### src/rtl/chrom_eval_pkg.sv
// Shared types and constants for the chromosome evaluation controller.
// Imported by the controller top and its per-lane accumulators.
package chrom_eval_pkg;

  localparam int ADDR_W = 15;
  localparam int LANES  = 8;
  localparam int MAX_N  = 32768;
  localparam int CNT_W  = ADDR_W + 1;

  typedef enum logic [1:0] {
    ST_IDLE,
    ST_RUN,
    ST_DRAIN,
    ST_DONE
  } state_e;

  function automatic logic [2:0] popcnt4(
    input logic [3:0] v
  );
    return {2'b0, v[0]} + {2'b0, v[1]} +
           {2'b0, v[2]} + {2'b0, v[3]};
  endfunction

endpackage

### src/rtl/chrom_err_acc.sv
// One 4-bit lane: masked mismatch popcount feeding
// a 32-bit running error sum with synchronous clear.
module chrom_err_acc
  import chrom_eval_pkg::*;
(
  input  logic        clk_i,
  input  logic        rst_ni,
  input  logic        clr_i,
  input  logic        en_i,
  input  logic [3:0]  out_i,
  input  logic [3:0]  exp_i,
  input  logic [3:0]  mask_i,
  output logic [31:0] sum_o
);

  logic [31:0] sum_q;
  logic [31:0] sum_d;
  logic [2:0]  cnt;

  assign cnt = popcnt4((out_i ^ exp_i) & mask_i);

  always_comb begin
    sum_d = sum_q;
    if (clr_i) begin
      sum_d = '0;
    end else if (en_i) begin
      sum_d = sum_q + {29'd0, cnt};
    end
  end

  always_ff @(posedge clk_i or negedge rst_ni) begin
    if (!rst_ni) begin
      sum_q <= '0;
    end else begin
      sum_q <= sum_d;
    end
  end

  assign sum_o = sum_q;

endmodule

### src/rtl/chrom_eval_ctrl.sv
// Streams N samples through the circuit under evaluation and
// accumulates per-lane masked mismatch counts against expected RAM.
module chrom_eval_ctrl
  import chrom_eval_pkg::*;
#(
  parameter int EVAL_LAT = 1
) (
  input  logic        clk_clk,
  input  logic        reset_reset_n,
  input  logic        start_processing_chrom,
  input  logic        done_processing_feedback,
  input  logic [31:0] sequences_to_process,
  input  logic [31:0] valid_output_0,
  output logic        ready_to_process,
  output logic        done_processing_chrom,
  output logic [31:0] error_sum_0,
  output logic [31:0] error_sum_1,
  output logic [31:0] error_sum_2,
  output logic [31:0] error_sum_3,
  output logic [31:0] error_sum_4,
  output logic [31:0] error_sum_5,
  output logic [31:0] error_sum_6,
  output logic [31:0] error_sum_7,
  output logic [14:0] mem_s2_address,
  output logic        mem_s2_chipselect,
  output logic        mem_s2_clken,
  output logic        mem_s2_write,
  output logic [31:0] mem_s2_writedata,
  output logic [3:0]  mem_s2_byteenable,
  input  logic [31:0] mem_s2_readdata,
  output logic [14:0] correct_mem_s2_address,
  output logic        correct_mem_s2_chipselect,
  output logic        correct_mem_s2_clken,
  output logic        correct_mem_s2_write,
  output logic [31:0] correct_mem_s2_writedata,
  output logic [3:0]  correct_mem_s2_byteenable,
  input  logic [31:0] correct_mem_s2_readdata,
  output logic [31:0] circ_in,
  input  logic [31:0] circ_out
);

  state_e            state_q;
  logic [CNT_W-1:0]  n_q;
  logic [CNT_W-1:0]  n_d;
  logic [31:0]       mask_q;
  logic [ADDR_W-1:0] addr_q;
  logic              cs_q;
  logic              ready_q;
  logic              done_q;
  logic [EVAL_LAT:0] vld_q;
  logic [31:0]       exp_q [EVAL_LAT];
  logic [31:0]       circ_q;
  logic              clr;
  logic              last_addr;
  logic              acc_en;
  logic [31:0]       exp_cur;
  logic [31:0]       sum_w [LANES];

  assign n_d = (sequences_to_process > 32'(MAX_N))
             ? CNT_W'(MAX_N)
             : sequences_to_process[CNT_W-1:0];

  assign clr = (state_q == ST_IDLE) &&
               start_processing_chrom;

  assign last_addr = ({1'b0, addr_q} == (n_q - 1'b1));

  always_ff @(posedge clk_clk or negedge reset_reset_n) begin
    if (!reset_reset_n) begin
      state_q <= ST_IDLE;
      n_q     <= '0;
      mask_q  <= '0;
      addr_q  <= '0;
      cs_q    <= 1'b0;
      ready_q <= 1'b1;
      done_q  <= 1'b0;
    end else begin
      unique case (state_q)
        ST_IDLE: begin
          if (start_processing_chrom) begin
            n_q     <= n_d;
            mask_q  <= valid_output_0;
            addr_q  <= '0;
            ready_q <= 1'b0;
            if (n_d == '0) begin
              state_q <= ST_DONE;
              done_q  <= 1'b1;
            end else begin
              state_q <= ST_RUN;
              cs_q    <= 1'b1;
            end
          end
        end
        ST_RUN: begin
          if (last_addr) begin
            state_q <= ST_DRAIN;
            cs_q    <= 1'b0;
          end else begin
            addr_q <= addr_q + 1'b1;
          end
        end
        // Last accumulation has landed once the pipe is empty.
        ST_DRAIN: begin
          if (vld_q == '0) begin
            state_q <= ST_DONE;
            done_q  <= 1'b1;
          end
        end
        ST_DONE: begin
          if (done_processing_feedback &&
              !start_processing_chrom) begin
            state_q <= ST_IDLE;
            done_q  <= 1'b0;
            ready_q <= 1'b1;
          end
        end
        default: state_q <= ST_IDLE;
      endcase
    end
  end

  always_ff @(posedge clk_clk or negedge reset_reset_n) begin
    if (!reset_reset_n) begin
      vld_q  <= '0;
      circ_q <= '0;
      for (int k = 0; k < EVAL_LAT; k++) begin
        exp_q[k] <= '0;
      end
    end else begin
      vld_q    <= {vld_q[EVAL_LAT-1:0], cs_q};
      exp_q[0] <= correct_mem_s2_readdata;
      for (int k = 1; k < EVAL_LAT; k++) begin
        exp_q[k] <= exp_q[k-1];
      end
      if (vld_q[0]) begin
        circ_q <= mem_s2_readdata;
      end
    end
  end

  assign acc_en  = vld_q[EVAL_LAT];
  assign exp_cur = exp_q[EVAL_LAT-1];

  for (genvar k = 0; k < LANES; k++) begin : g_lane
    chrom_err_acc u_acc (
      .clk_i  (clk_clk),
      .rst_ni (reset_reset_n),
      .clr_i  (clr),
      .en_i   (acc_en),
      .out_i  (circ_out[4*k +: 4]),
      .exp_i  (exp_cur[4*k +: 4]),
      .mask_i (mask_q[4*k +: 4]),
      .sum_o  (sum_w[k])
    );
  end

  assign error_sum_0 = sum_w[0];
  assign error_sum_1 = sum_w[1];
  assign error_sum_2 = sum_w[2];
  assign error_sum_3 = sum_w[3];
  assign error_sum_4 = sum_w[4];
  assign error_sum_5 = sum_w[5];
  assign error_sum_6 = sum_w[6];
  assign error_sum_7 = sum_w[7];

  assign ready_to_process      = ready_q;
  assign done_processing_chrom = done_q;
  assign circ_in               = circ_q;

  assign mem_s2_address    = addr_q;
  assign mem_s2_chipselect = cs_q;
  assign mem_s2_clken      = cs_q;
  assign mem_s2_write      = 1'b0;
  assign mem_s2_writedata  = '0;
  assign mem_s2_byteenable = 4'hF;

  assign correct_mem_s2_address    = addr_q;
  assign correct_mem_s2_chipselect = cs_q;
  assign correct_mem_s2_clken      = cs_q;
  assign correct_mem_s2_write      = 1'b0;
  assign correct_mem_s2_writedata  = '0;
  assign correct_mem_s2_byteenable = 4'hF;

endmodule
### config.mk
export PLATFORM = ihp-sg13g2
export DESIGN_NAME = chrom_eval_ctrl
export DESIGN_NICKNAME = d
export VERILOG_FILES = /design/src/rtl/chrom_eval_pkg.sv /design/src/rtl/chrom_err_acc.sv /design/src/rtl/chrom_eval_ctrl.sv
export SDC_FILE = /design/constraint.sdc
export NUM_CORES = 1
export LEC_CHECK = 0
export BUFFER_PORTS_ARGS = -buffer_cell sg13g2_buf_2
export CELL_PAD_IN_SITES_DETAIL_PLACEMENT = 0
export CELL_PAD_IN_SITES_GLOBAL_PLACEMENT = 1
export CORE_MARGIN = 20
export CORE_UTILIZATION = 39
export DETAILED_ROUTE_END_ITERATION = 10
export GPL_ROUTABILITY_DRIVEN = 0
export PLACE_DENSITY = 0.88
export SYNTH_ARGS = -nofsm -noshare
export SYNTH_HDL_FRONTEND = slang
export SYNTH_SLANG_ARGS = --single-unit
### constraint.sdc
create_clock -name clk_clk -period 2 [get_ports clk_clk]
set_clock_uncertainty 0.05 [all_clocks]
set_input_delay 0.5 -clock clk_clk [delete_from_list [all_inputs] [get_ports clk_clk]]
set_output_delay 0.5 -clock clk_clk [all_outputs]
set_load 0.005 [all_outputs]
==> results.cfg, run 1 <==
[synthesis]
ys_warn_count = 1
ys_types = 36
ys.flop_type = dfrbpq_1
synth_area_per_cell_um2 = 16.3
ys_seq_area_share_pct = 48.8
synth_cells = 2399
synth_area_um2 = 39100
synth_seq_cells = 390

[drt]
vias = 17800
dr_wl_metal3_um = 51200
first_pass_iters = 5
drtIter0Drc = 738
drt_wl_total_um = 94700
via_per_inst = 5.86
dr_wl_metal4_um = 1140
wire_per_inst_um = 31.2
metal2Wirelength_um = 42300
drc = 0
routed.top_layer = Metal5
antenna_left = 0

[timing]
tns_ns = 0
min_period_ns = 1.92
slew_viol_final = 0
clock.fmax_mhz = 521
grt_setup_unrepaired = no
timing.slew.headroom_pct = 81.6
hold_ws_ns = 0.242
fin_ws_ns = 0.0800
hold_viol_final = 0
timing.final.crit_share_pct = 96.0
drv_fanout = 0
setup_viol = 0
worstMarginPinSlew_ns = 0.461

[final_layout]
finish.utilization_pct = 47.7
layout.cells.most_common_list = 533 x buf_2, 390 x dfrbpq_1, 285 x nor2_1, 283 x buf_1, 146 x xnor2_1
drive_gt1_share_pct = 21.2
fin_area_um2 = 47400
final_cells = 3036
fin_nets = 3194
syn2layout_area_growth_pct = 21.0
nFillCells = 5696
antenna_cells = 0
layout_commonest_cell = buf_2

[power]
ir_drop_v = 0.00853
power_mw = 22.7
pwr_density_cell_nw_per_um2 = 479
power.leakage_nw = 3540

[clocking]
hold_buffers = 0
clk_path_buf_depth = 3
root_buffer = buf_16
cts_tree = built
clock_sinks = 390
htreeDepth = 3
cts_buffers = 58
clock_latency_ns = 0.30
clk_pin_slew_ns = 0.03

[die]
initial_utilization_pct = 39.4
dieHeight_um = 357
die_w_um = 357
taps = 0
core_area_um2 = 99200
pin_count = 562
fp-row-count = 83
die_area_um2 = 127000

[global_routing]
grt_pass1_wl_um = 139000
grt-ovfl-total = 0
grt_pass1_vias = 18500
antenna_found_initial = 4
grtUsageTotal_pct = 9.42
grt_max_degree = 9

[setup_path]
critPathLaunchType = register
critPathArrivalTime_ns = 2.05
crit_path_end_kind = register
worst-setup-path-type = reg -> reg
required_ns = 2.13
critPathMaxFanout = 8

[placement]
post-place-ws_ns = -0.115
placed_cells = 2969
placement.io_buffers = 487
placed_area_um2 = 44400
dp_hpwl_um = 77000

[min_path]
min_path_type = in -> reg

[outcome]
outcome = complete, no violations

[flow_run]
max_cap_viol_count = 0
==> layout make-up <==
type / count / area, um^2 / share of cell area (%)
multi-input cells: 1554 / 16600 / 35.1
clock buffers: 65 / 2950 / 6.23
repair buffers: 850 / 7570 / 16.0
flip-flops and latches: 390 / 19100 / 40.3
inverters: 102 / 555 / 1.17
tie cells: 74 / 537 / 1.13
clock inverters: 1 / 7.26 / 0.0153
==> sequential cells by signal (all words and copies together) (netlist names) <==
name and flops:
correct_mem_s2_chipselect 1, vld_q 2, done_processing_chrom 1, circ_in 32
n_q 16, ready_to_process 1, mask_q 32, state_q 2
g_lane.u_acc.sum_o 256, correct_mem_s2_address 15, exp_cur 32
==> cell families after synthesis <==
kind of cell / count (synthesis) / share of synthesized area (%)
AOI/OAI and AO/OA: 219 / 5.71
xor gates and xnor gates: 280 / 10.4
buffers and inverters: 453 / 8.67
DFF: 390 / 48.8
muxes: 81 / 3.75
other: 2 / 0.0371
and+or+nand+nor: 974 / 22.6
==> critical path, cell delays in order, from the launching register on <==
cell      delay (ns)
dfrbpq_1        0.21
or4_1           0.20
or4_1           0.32
o21ai_1         0.12
nand4_1         0.12
buf_2           0.11
and4_1          0.11
nand2b_1        0.15
buf_4           0.14
nor4_1          0.16
a21o_1          0.11
==> layer usage <==
layer | GRT usage, % | up-vias
Metal1 | - | 9421
Metal2 | 19.0 | 8104
Metal3 | 18.5 | 245
Metal4 | 0.107 | 12
Metal5 | 0 | -
==> report_power, final <==
group | switching, mW | internal, mW | total, mW
Combinational | 1.73 | 1.56 | 3.29
Sequential | 0.608 | 11.7 | 12.3
Clock | 2.38 | 4.72 | 7.10
Total | 4.72 | 18.0 | 22.7
==> synth_stat cells (20+ instances only) <==
cell type,instances,area [um^2]
or3_1,32,406
mux2_1,81,1470
buf_1,300,2180
dfrbpq_1,390,19100
xor2_1,134,1950
and4_1,31,450
a21o_1,20,254
nand2b_1,22,200
inv_1,102,555
a22oi_1,43,466
nand4_1,105,1140
buf_2,30,272
nor3_1,75,680
and2_1,70,635
nor2_1,285,2070
nand3_1,89,807
nor4_1,55,599
o21ai_1,80,726
a21oi_1,58,526
nand2_1,140,1020
xnor2_1,146,2120
==> what timing repair did <==
| action | 4_1_cts | 5_1_grt |
|---|---|---|
| setup buffers | 0 | 1 |
| gates resized for setup | 0 | 3 |
| endpoints found under the setup margin | 0 | 15 |
==> worst paths after layout <==
kind | startpoint | to | slack [ns] | depth (start not counted)
setup / recovery | n_q[3]$_DFFE_PN0P_ | correct_mem_s2_address[6]$_DFFE_PN0P_ | 0.08 | 10
min in group asynchronous | reset_reset_n | g_lane[7].u_acc.sum_o[31]$_DFFE_PN0P_ | 0.57 | 3
hold / removal | correct_mem_s2_readdata[5] | exp_cur[5]$_DFF_PN0_ | 0.24 | 1
max in group asynchronous | reset_reset_n | g_lane[7].u_acc.sum_o[16]$_DFFE_PN0P_ | 0.87 | 5
hold reg to reg | state_q[0]$_DFFE_PN0P_ | ready_to_process$_DFFE_PN1P_ | 0.25 | 1
setup reg to reg | n_q[3]$_DFFE_PN0P_ | correct_mem_s2_address[6]$_DFFE_PN0P_ | 0.08 | 10
No activity file was read; power rests on OpenSTA's default activity.
==> run 2, diff against run 1 <==
--- a/config.mk
+++ b/config.mk
@@ -9,10 +9,11 @@
 export CELL_PAD_IN_SITES_DETAIL_PLACEMENT = 0
 export CELL_PAD_IN_SITES_GLOBAL_PLACEMENT = 1
 export CORE_MARGIN = 20
-export CORE_UTILIZATION = 39
+export CORE_UTILIZATION = 40
+export CTS_BUF_LIST = sg13g2_buf_8
 export DETAILED_ROUTE_END_ITERATION = 10
 export GPL_ROUTABILITY_DRIVEN = 0
-export PLACE_DENSITY = 0.88
+export PLACE_DENSITY = 0.9
 export SYNTH_ARGS = -nofsm -noshare
 export SYNTH_HDL_FRONTEND = slang
 export SYNTH_SLANG_ARGS = --single-unit
==> run 2 against run 1 <==
Net effect:
- wire length up 1.4%
- final cell count down 0.96%
- critical path depth unchanged
- fmax up 1.9%
- flip-flop and latch count unchanged
- via count up 2.2%
- setup slack better by 0.035 ns
- first-iteration DRC count up 9.6%
- register-to-register slack better by 0.04 ns
- sequential power about the same
- design area down 3.3%
- clock power down 38%
- critical path type unchanged
- critical endpoint is now correct_mem_s2_address[1]$_DFFE_PN0P_
==> results.cfg, run 2 (synthesized netlist as in run 1, its figures left out) <==
[placement]
placed_cells = 2937
placement.io_buffers = 487
placed_area_um2 = 44200
dp_hpwl_um = 78700
post-place-ws_ns = -0.143

[timing]
setup_viol = 0
timing.final.crit_share_pct = 94.2
min_period_ns = 1.88
hold_viol_final = 0
slew_viol_final = 0
drv_fanout = 0
worstMarginPinSlew_ns = 0.511
fin_ws_ns = 0.115
tns_ns = 0
timing.slew.headroom_pct = 79.6
clock.fmax_mhz = 531

[drt]
drc = 0
first_pass_iters = 5
wire_per_inst_um = 31.9
antenna_left = 0
drt_wl_total_um = 96000
vias = 18200
via_per_inst = 6.04
drtIter0Drc = 809

[final_layout]
fin_nets = 3164
layout.cells.most_common_list = 527 x buf_2, 390 x dfrbpq_1, 285 x nor2_1, 253 x buf_1, 146 x xnor2_1
fin_area_um2 = 45800
seqCellArea_um2 = 19100
multi_input_area_um2 = 16700
nFillCells = 5630
largest_reg_flops = 256
final_cells = 3007
drive_gt1_share_pct = 21.5
layout_commonest_cell = buf_2
antenna_cells = 0
syn2layout_area_growth_pct = 17.0

[power]
pwr-share-comb_pct = 16.4
pwr_density_cell_nw_per_um2 = 436
p_seq_share_pct = 61.6
power.leakage_nw = 3440
swShare_pct = 21.8
p_switching_mw = 4.34
clock_power_share_pct = 22.0
ir_drop_v = 0.00687
p_int_mw = 15.6

[clocking]
root_buffer = buf_8
clk_path_buf_depth = 3
cts_buffers = 58
clock_sinks = 390
clock_latency_ns = 0.33
cts_tree = built
clk_pin_slew_ns = 0.04
htreeDepth = 3

[setup_path]
worst-setup-path-type = reg -> reg
required_ns = 2.16
r2r_slack_ns = 0.12
critPathArrivalTime_ns = 2.04
critPathLaunchType = register
crit_chain = or4_1 > or4_1 > buf_4 > mux2_1 > a22oi_1 > and4_2 > o21ai_1 > buf_2 > o21ai_1 > a21o_1
critPathMaxFanout = 8
crit_path_end_kind = register
cpMaxStageDelayCell = or4_1
max_stage_delay_ns = 0.26

[global_routing]
grt_pass1_vias = 18700
grtUsageTotal_pct = 9.68
grt_max_degree = 9
antenna_found_initial = 0
grt_pass1_wl_um = 142000
grt-ovfl-total = 0

[die]
pin_count = 562
die_w_um = 353
die_area_um2 = 124000
core_area_um2 = 96900
taps = 0
initial_utilization_pct = 40.4
dieHeight_um = 353
fp-row-count = 82

[outcome]
outcome = complete, no violations

[min_path]
min_path_type = in -> reg

[flow_run]
max_cap_viol_count = 0
[run 2: changes by cell type in the layout (fill, tap and decap cells not counted), sizes merged]
cell  before  now
inv      103  104
buf      915  885
[run 2: per-stage QoR]
step                      hold slack [ns]  utilization, %  power [mW]
after detailed placement            0.258            45.6        15.7
after CTS                           0.153            47.2        20.0
final                               0.209            47.3        20.0
after global placement              0.255            45.6        15.5
after floorplan                     0.141               -        14.1
after global routing                0.140            47.3        20.7
[run 2: layout make-up]
class	instances	area share (%)
clock buffer	65	3.35
inverter	102	1.21
timing repair buffer	820	16.1
tie	74	1.17
multi-input combinational	1554	36.4
sequential	390	41.7
clock inverter	2	0.0238
[run 2: power by group through the flow]
stage               Sequential [mW]  Clock [mW]  Combinational, mW
floorplan                      12.1           0               2.06
global placement               12.4           0               3.17
detailed placement             12.4           0               3.25
CTS                            12.3        4.44               3.27
global route                   12.4        4.71               3.60
finish                         12.3        4.39               3.27
[run 2: worst paths after layout]
kind	to	startpoint	cells after the start
worst max-delay path	correct_mem_s2_address[1]$_DFFE_PN0P_	n_q[7]$_DFFE_PN0P_	10
worst min-delay path	exp_cur[14]$_DFF_PN0_	correct_mem_s2_readdata[14]	1
worst max register to register	correct_mem_s2_address[1]$_DFFE_PN0P_	n_q[7]$_DFFE_PN0P_	10
worst min register to register	g_lane[7].u_acc.sum_o[31]$_DFFE_PN0P_	g_lane[7].u_acc.sum_o[31]$_DFFE_PN0P_	2
max in group asynchronous	g_lane[4].u_acc.sum_o[29]$_DFFE_PN0P_	reset_reset_n	4
min in group asynchronous	g_lane[3].u_acc.sum_o[24]$_DFFE_PN0P_	reset_reset_n	2
[run 2: worst max-delay path, delay by kind of cell (launching register included)]
family                 cells  cell delay (ns)
AO/OA/AOI/OAI              4             0.41
buffers and inverters      2             0.27
flip-flops                 1             0.21
multiplexers               1             0.12
AND/OR/NAND/NOR            3             0.71
[run 2: repair_timing]
action                     4_1_cts  5_1_grt
pin swaps                        0        2
hold buffers                     0        0
gates resized for setup          1        6
setup endpoints to repair        1       20
setup buffers                    0        3
[run 2: routing by layer]
layer	wire, um	global-route usage, %	vias up
Metal2	44800	21.0	8390
Metal5	500	0.184	-
Metal1	-	-	9357
Metal4	2010	0.0774	6
Metal3	48700	17.7	424
==> run 3, diff against run 2 <==
--- a/config.mk
+++ b/config.mk
@@ -14,6 +14,7 @@
 export DETAILED_ROUTE_END_ITERATION = 10
 export GPL_ROUTABILITY_DRIVEN = 0
 export PLACE_DENSITY = 0.9
+export SETUP_SLACK_MARGIN = 0.15
 export SYNTH_ARGS = -nofsm -noshare
 export SYNTH_HDL_FRONTEND = slang
 export SYNTH_SLANG_ARGS = --single-unit
==> run 3 against run 2 <==
Net effect:
- hold slack lost 0.0023 ns
- wire length up 3.7%
- largest power group unchanged
- setup slack got worse by 0.033 ns
- count of clock-buffer cells in the layout unchanged
- via count increased by 3.5%
- combinational power increased by 5%
- clock power about the same
- design area increased by 2.0%
- flip-flop and latch count unchanged
==> results.cfg, run 3 (synthesized netlist as in run 1, its figures left out) <==
[drt]
vias = 18800
wire_per_inst_um = 32.3
drc = 0
dr_wl_metal3_um = 50100
antenna_left = 0
via_per_inst = 6.09
metal2Wirelength_um = 46700
first_pass_iters = 5
dr_wl_metal4_um = 2710
drtIter0Drc = 908
drt_wl_total_um = 99600

[setup_path]
max_stage_delay_ns = 0.21
critPathLaunchType = input pin
critPathBufInv = 6
path_common_cell = buf_2
r2r_slack_ns = 0.11
required_ns = 2.15
worst-setup-path-type = in -> reg
critPathMaxFanout = 4
crit_path_end_kind = register
path_delay_family = buffers and inverters
cpMaxStageDelayCell = xor2_1
critPathArrivalTime_ns = 2.07
crit_chain = buf_2 > xor2_1 > buf_1 > nand2_1 > o21ai_1 > nand3_1 > a221oi_1 > buf_2 > buf_2 > buf_8 > buf_8 > nand2_2 > xor2_1 > nor2_1

[clocking]
clock_latency_ns = 0.33
root_buffer = buf_8
cts_buffers = 58
htreeDepth = 3
hold_buffers = 0
clk_pin_slew_ns = 0.03
clock_sinks = 390
clk_path_buf_depth = 3
cts_tree = built

[timing]
setup_viol = 0
min_period_ns = 1.92
clock.fmax_mhz = 521
grt_setup_unrepaired = yes
timing.slew.headroom_pct = 78.6
hold_ws_ns = 0.207
hold_viol_final = 0
drv_fanout = 0
timing.final.crit_share_pct = 95.9
worstMarginPinSlew_ns = 0.536
slew_viol_final = 0

[die]
die_area_um2 = 124000
die_w_um = 353
taps = 0
initial_utilization_pct = 40.4
dieHeight_um = 353
pin_count = 562
core_area_um2 = 96900
fp-row-count = 82

[final_layout]
drive_gt1_share_pct = 22.9
final_cells = 3088
fin_nets = 3246
layout_commonest_cell = buf_2
antenna_cells = 0
fin_area_um2 = 46700
nFillCells = 5573
largest_reg_flops = 256
syn2layout_area_growth_pct = 19.4
layout.cells.most_common_list = 539 x buf_2, 386 x dfrbpq_1, 323 x buf_1, 282 x nor2_1, 146 x xnor2_1

[outcome]
outcome = complete, no violations

[global_routing]
grt-ovfl-total = 0
antenna_found_initial = 0
grt_pass1_wl_um = 145000
grt_pass1_vias = 18900
grt_max_degree = 9
grtUsageTotal_pct = 9.89

[power]
ir_drop_v = 0.0113
pwr_density_cell_nw_per_um2 = 432
power.leakage_nw = 3400

[placement]
placement.io_buffers = 487
placed_area_um2 = 44400
dp_hpwl_um = 80200
placed_cells = 2955

[min_path]
min_path_type = in -> reg

[flow_run]
max_cap_viol_count = 0
## run 3: changes by cell type in the layout (fill, tap and decap cells not counted), moves of 8 or more
cell / delta
nor3_2: +14
nor3_1: -14
buf_1: +70
nor4_1: -12
nand2_2: +8
nor4_2: +12
nand2_1: -8
buf_2: +12
## run 3: layout make-up
class                           instances  area (um^2)  area share (%)
Sequential cell                       390        19100            40.9
Timing Repair Buffer                  902         8020            17.2
Inverter                              102          555            1.19
Clock inverter                          1         7.26          0.0155
Clock buffer                           65         1530            3.28
Tie cell                               74          537            1.15
Multi-Input combinational cell       1554        17000            36.3
## run 3: path summary, 6_finish.rpt
kind,startpoint,end,depth (start not counted)
min,correct_mem_s2_readdata[6],exp_cur[6]$_DFF_PN0_,1
max in group asynchronous,reset_reset_n,g_lane[1].u_acc.sum_o[21]$_DFFE_PN0P_,4
max,circ_out[31],g_lane[7].u_acc.sum_o[8]$_DFFE_PN0P_,14
min reg2reg,state_q[0]$_DFFE_PN0P_,ready_to_process$_DFFE_PN1P_,1
min in group asynchronous,reset_reset_n,g_lane[5].u_acc.sum_o[22]$_DFFE_PN0P_,1
max reg2reg,g_lane[0].u_acc.sum_o[16]$_DFFE_PN0P_,g_lane[0].u_acc.sum_o[17]$_DFFE_PN0P_,17
## run 3: routing by layer
| metal | vias to the layer above | share of wire [%] | GRT usage, % |
|---|---|---|---|
| Metal1 | 9540 | - | - |
| Metal2 | 8679 | 47 | 21.5 |
| Metal3 | 584 | 50 | 18.2 |
| Metal4 | 16 | 2.7 | 0.114 |
| Metal5 | - | 0.12 | 0 |
## run 3: where the power goes
group          switching, mW  total [mW]  internal [mW]
clock                   2.01        4.41           2.39
sequential             0.655        12.3           11.7
combinational           1.83        3.44           1.62
## run 3: timing repair
item | 4_1_cts | 5_1_grt
cloned | 0 | 0
setup buffers | 11 | 56
setup endpoints to repair | 20 | 100
resized for setup | 6 | 49
pin swaps | 5 | 56
## run 3: metrics by stage
stage | power (mW) | worst slack (ns) | TNS [ns] | util [%]
2_1_floorplan | 14.1 | 0.0644 | 0 | -
3_3_place_gp | 15.6 | -0.0737 | -1.93 | 45.8
3_5_place_dp | 15.8 | -0.150 | -8.82 | 45.8
4_1_cts | 20.1 | 0.168 | 0 | 47.5
5_1_grt | 20.9 | 0.00980 | 0 | 48.2
6_report | 20.2 | 0.0820 | 0 | 48.2
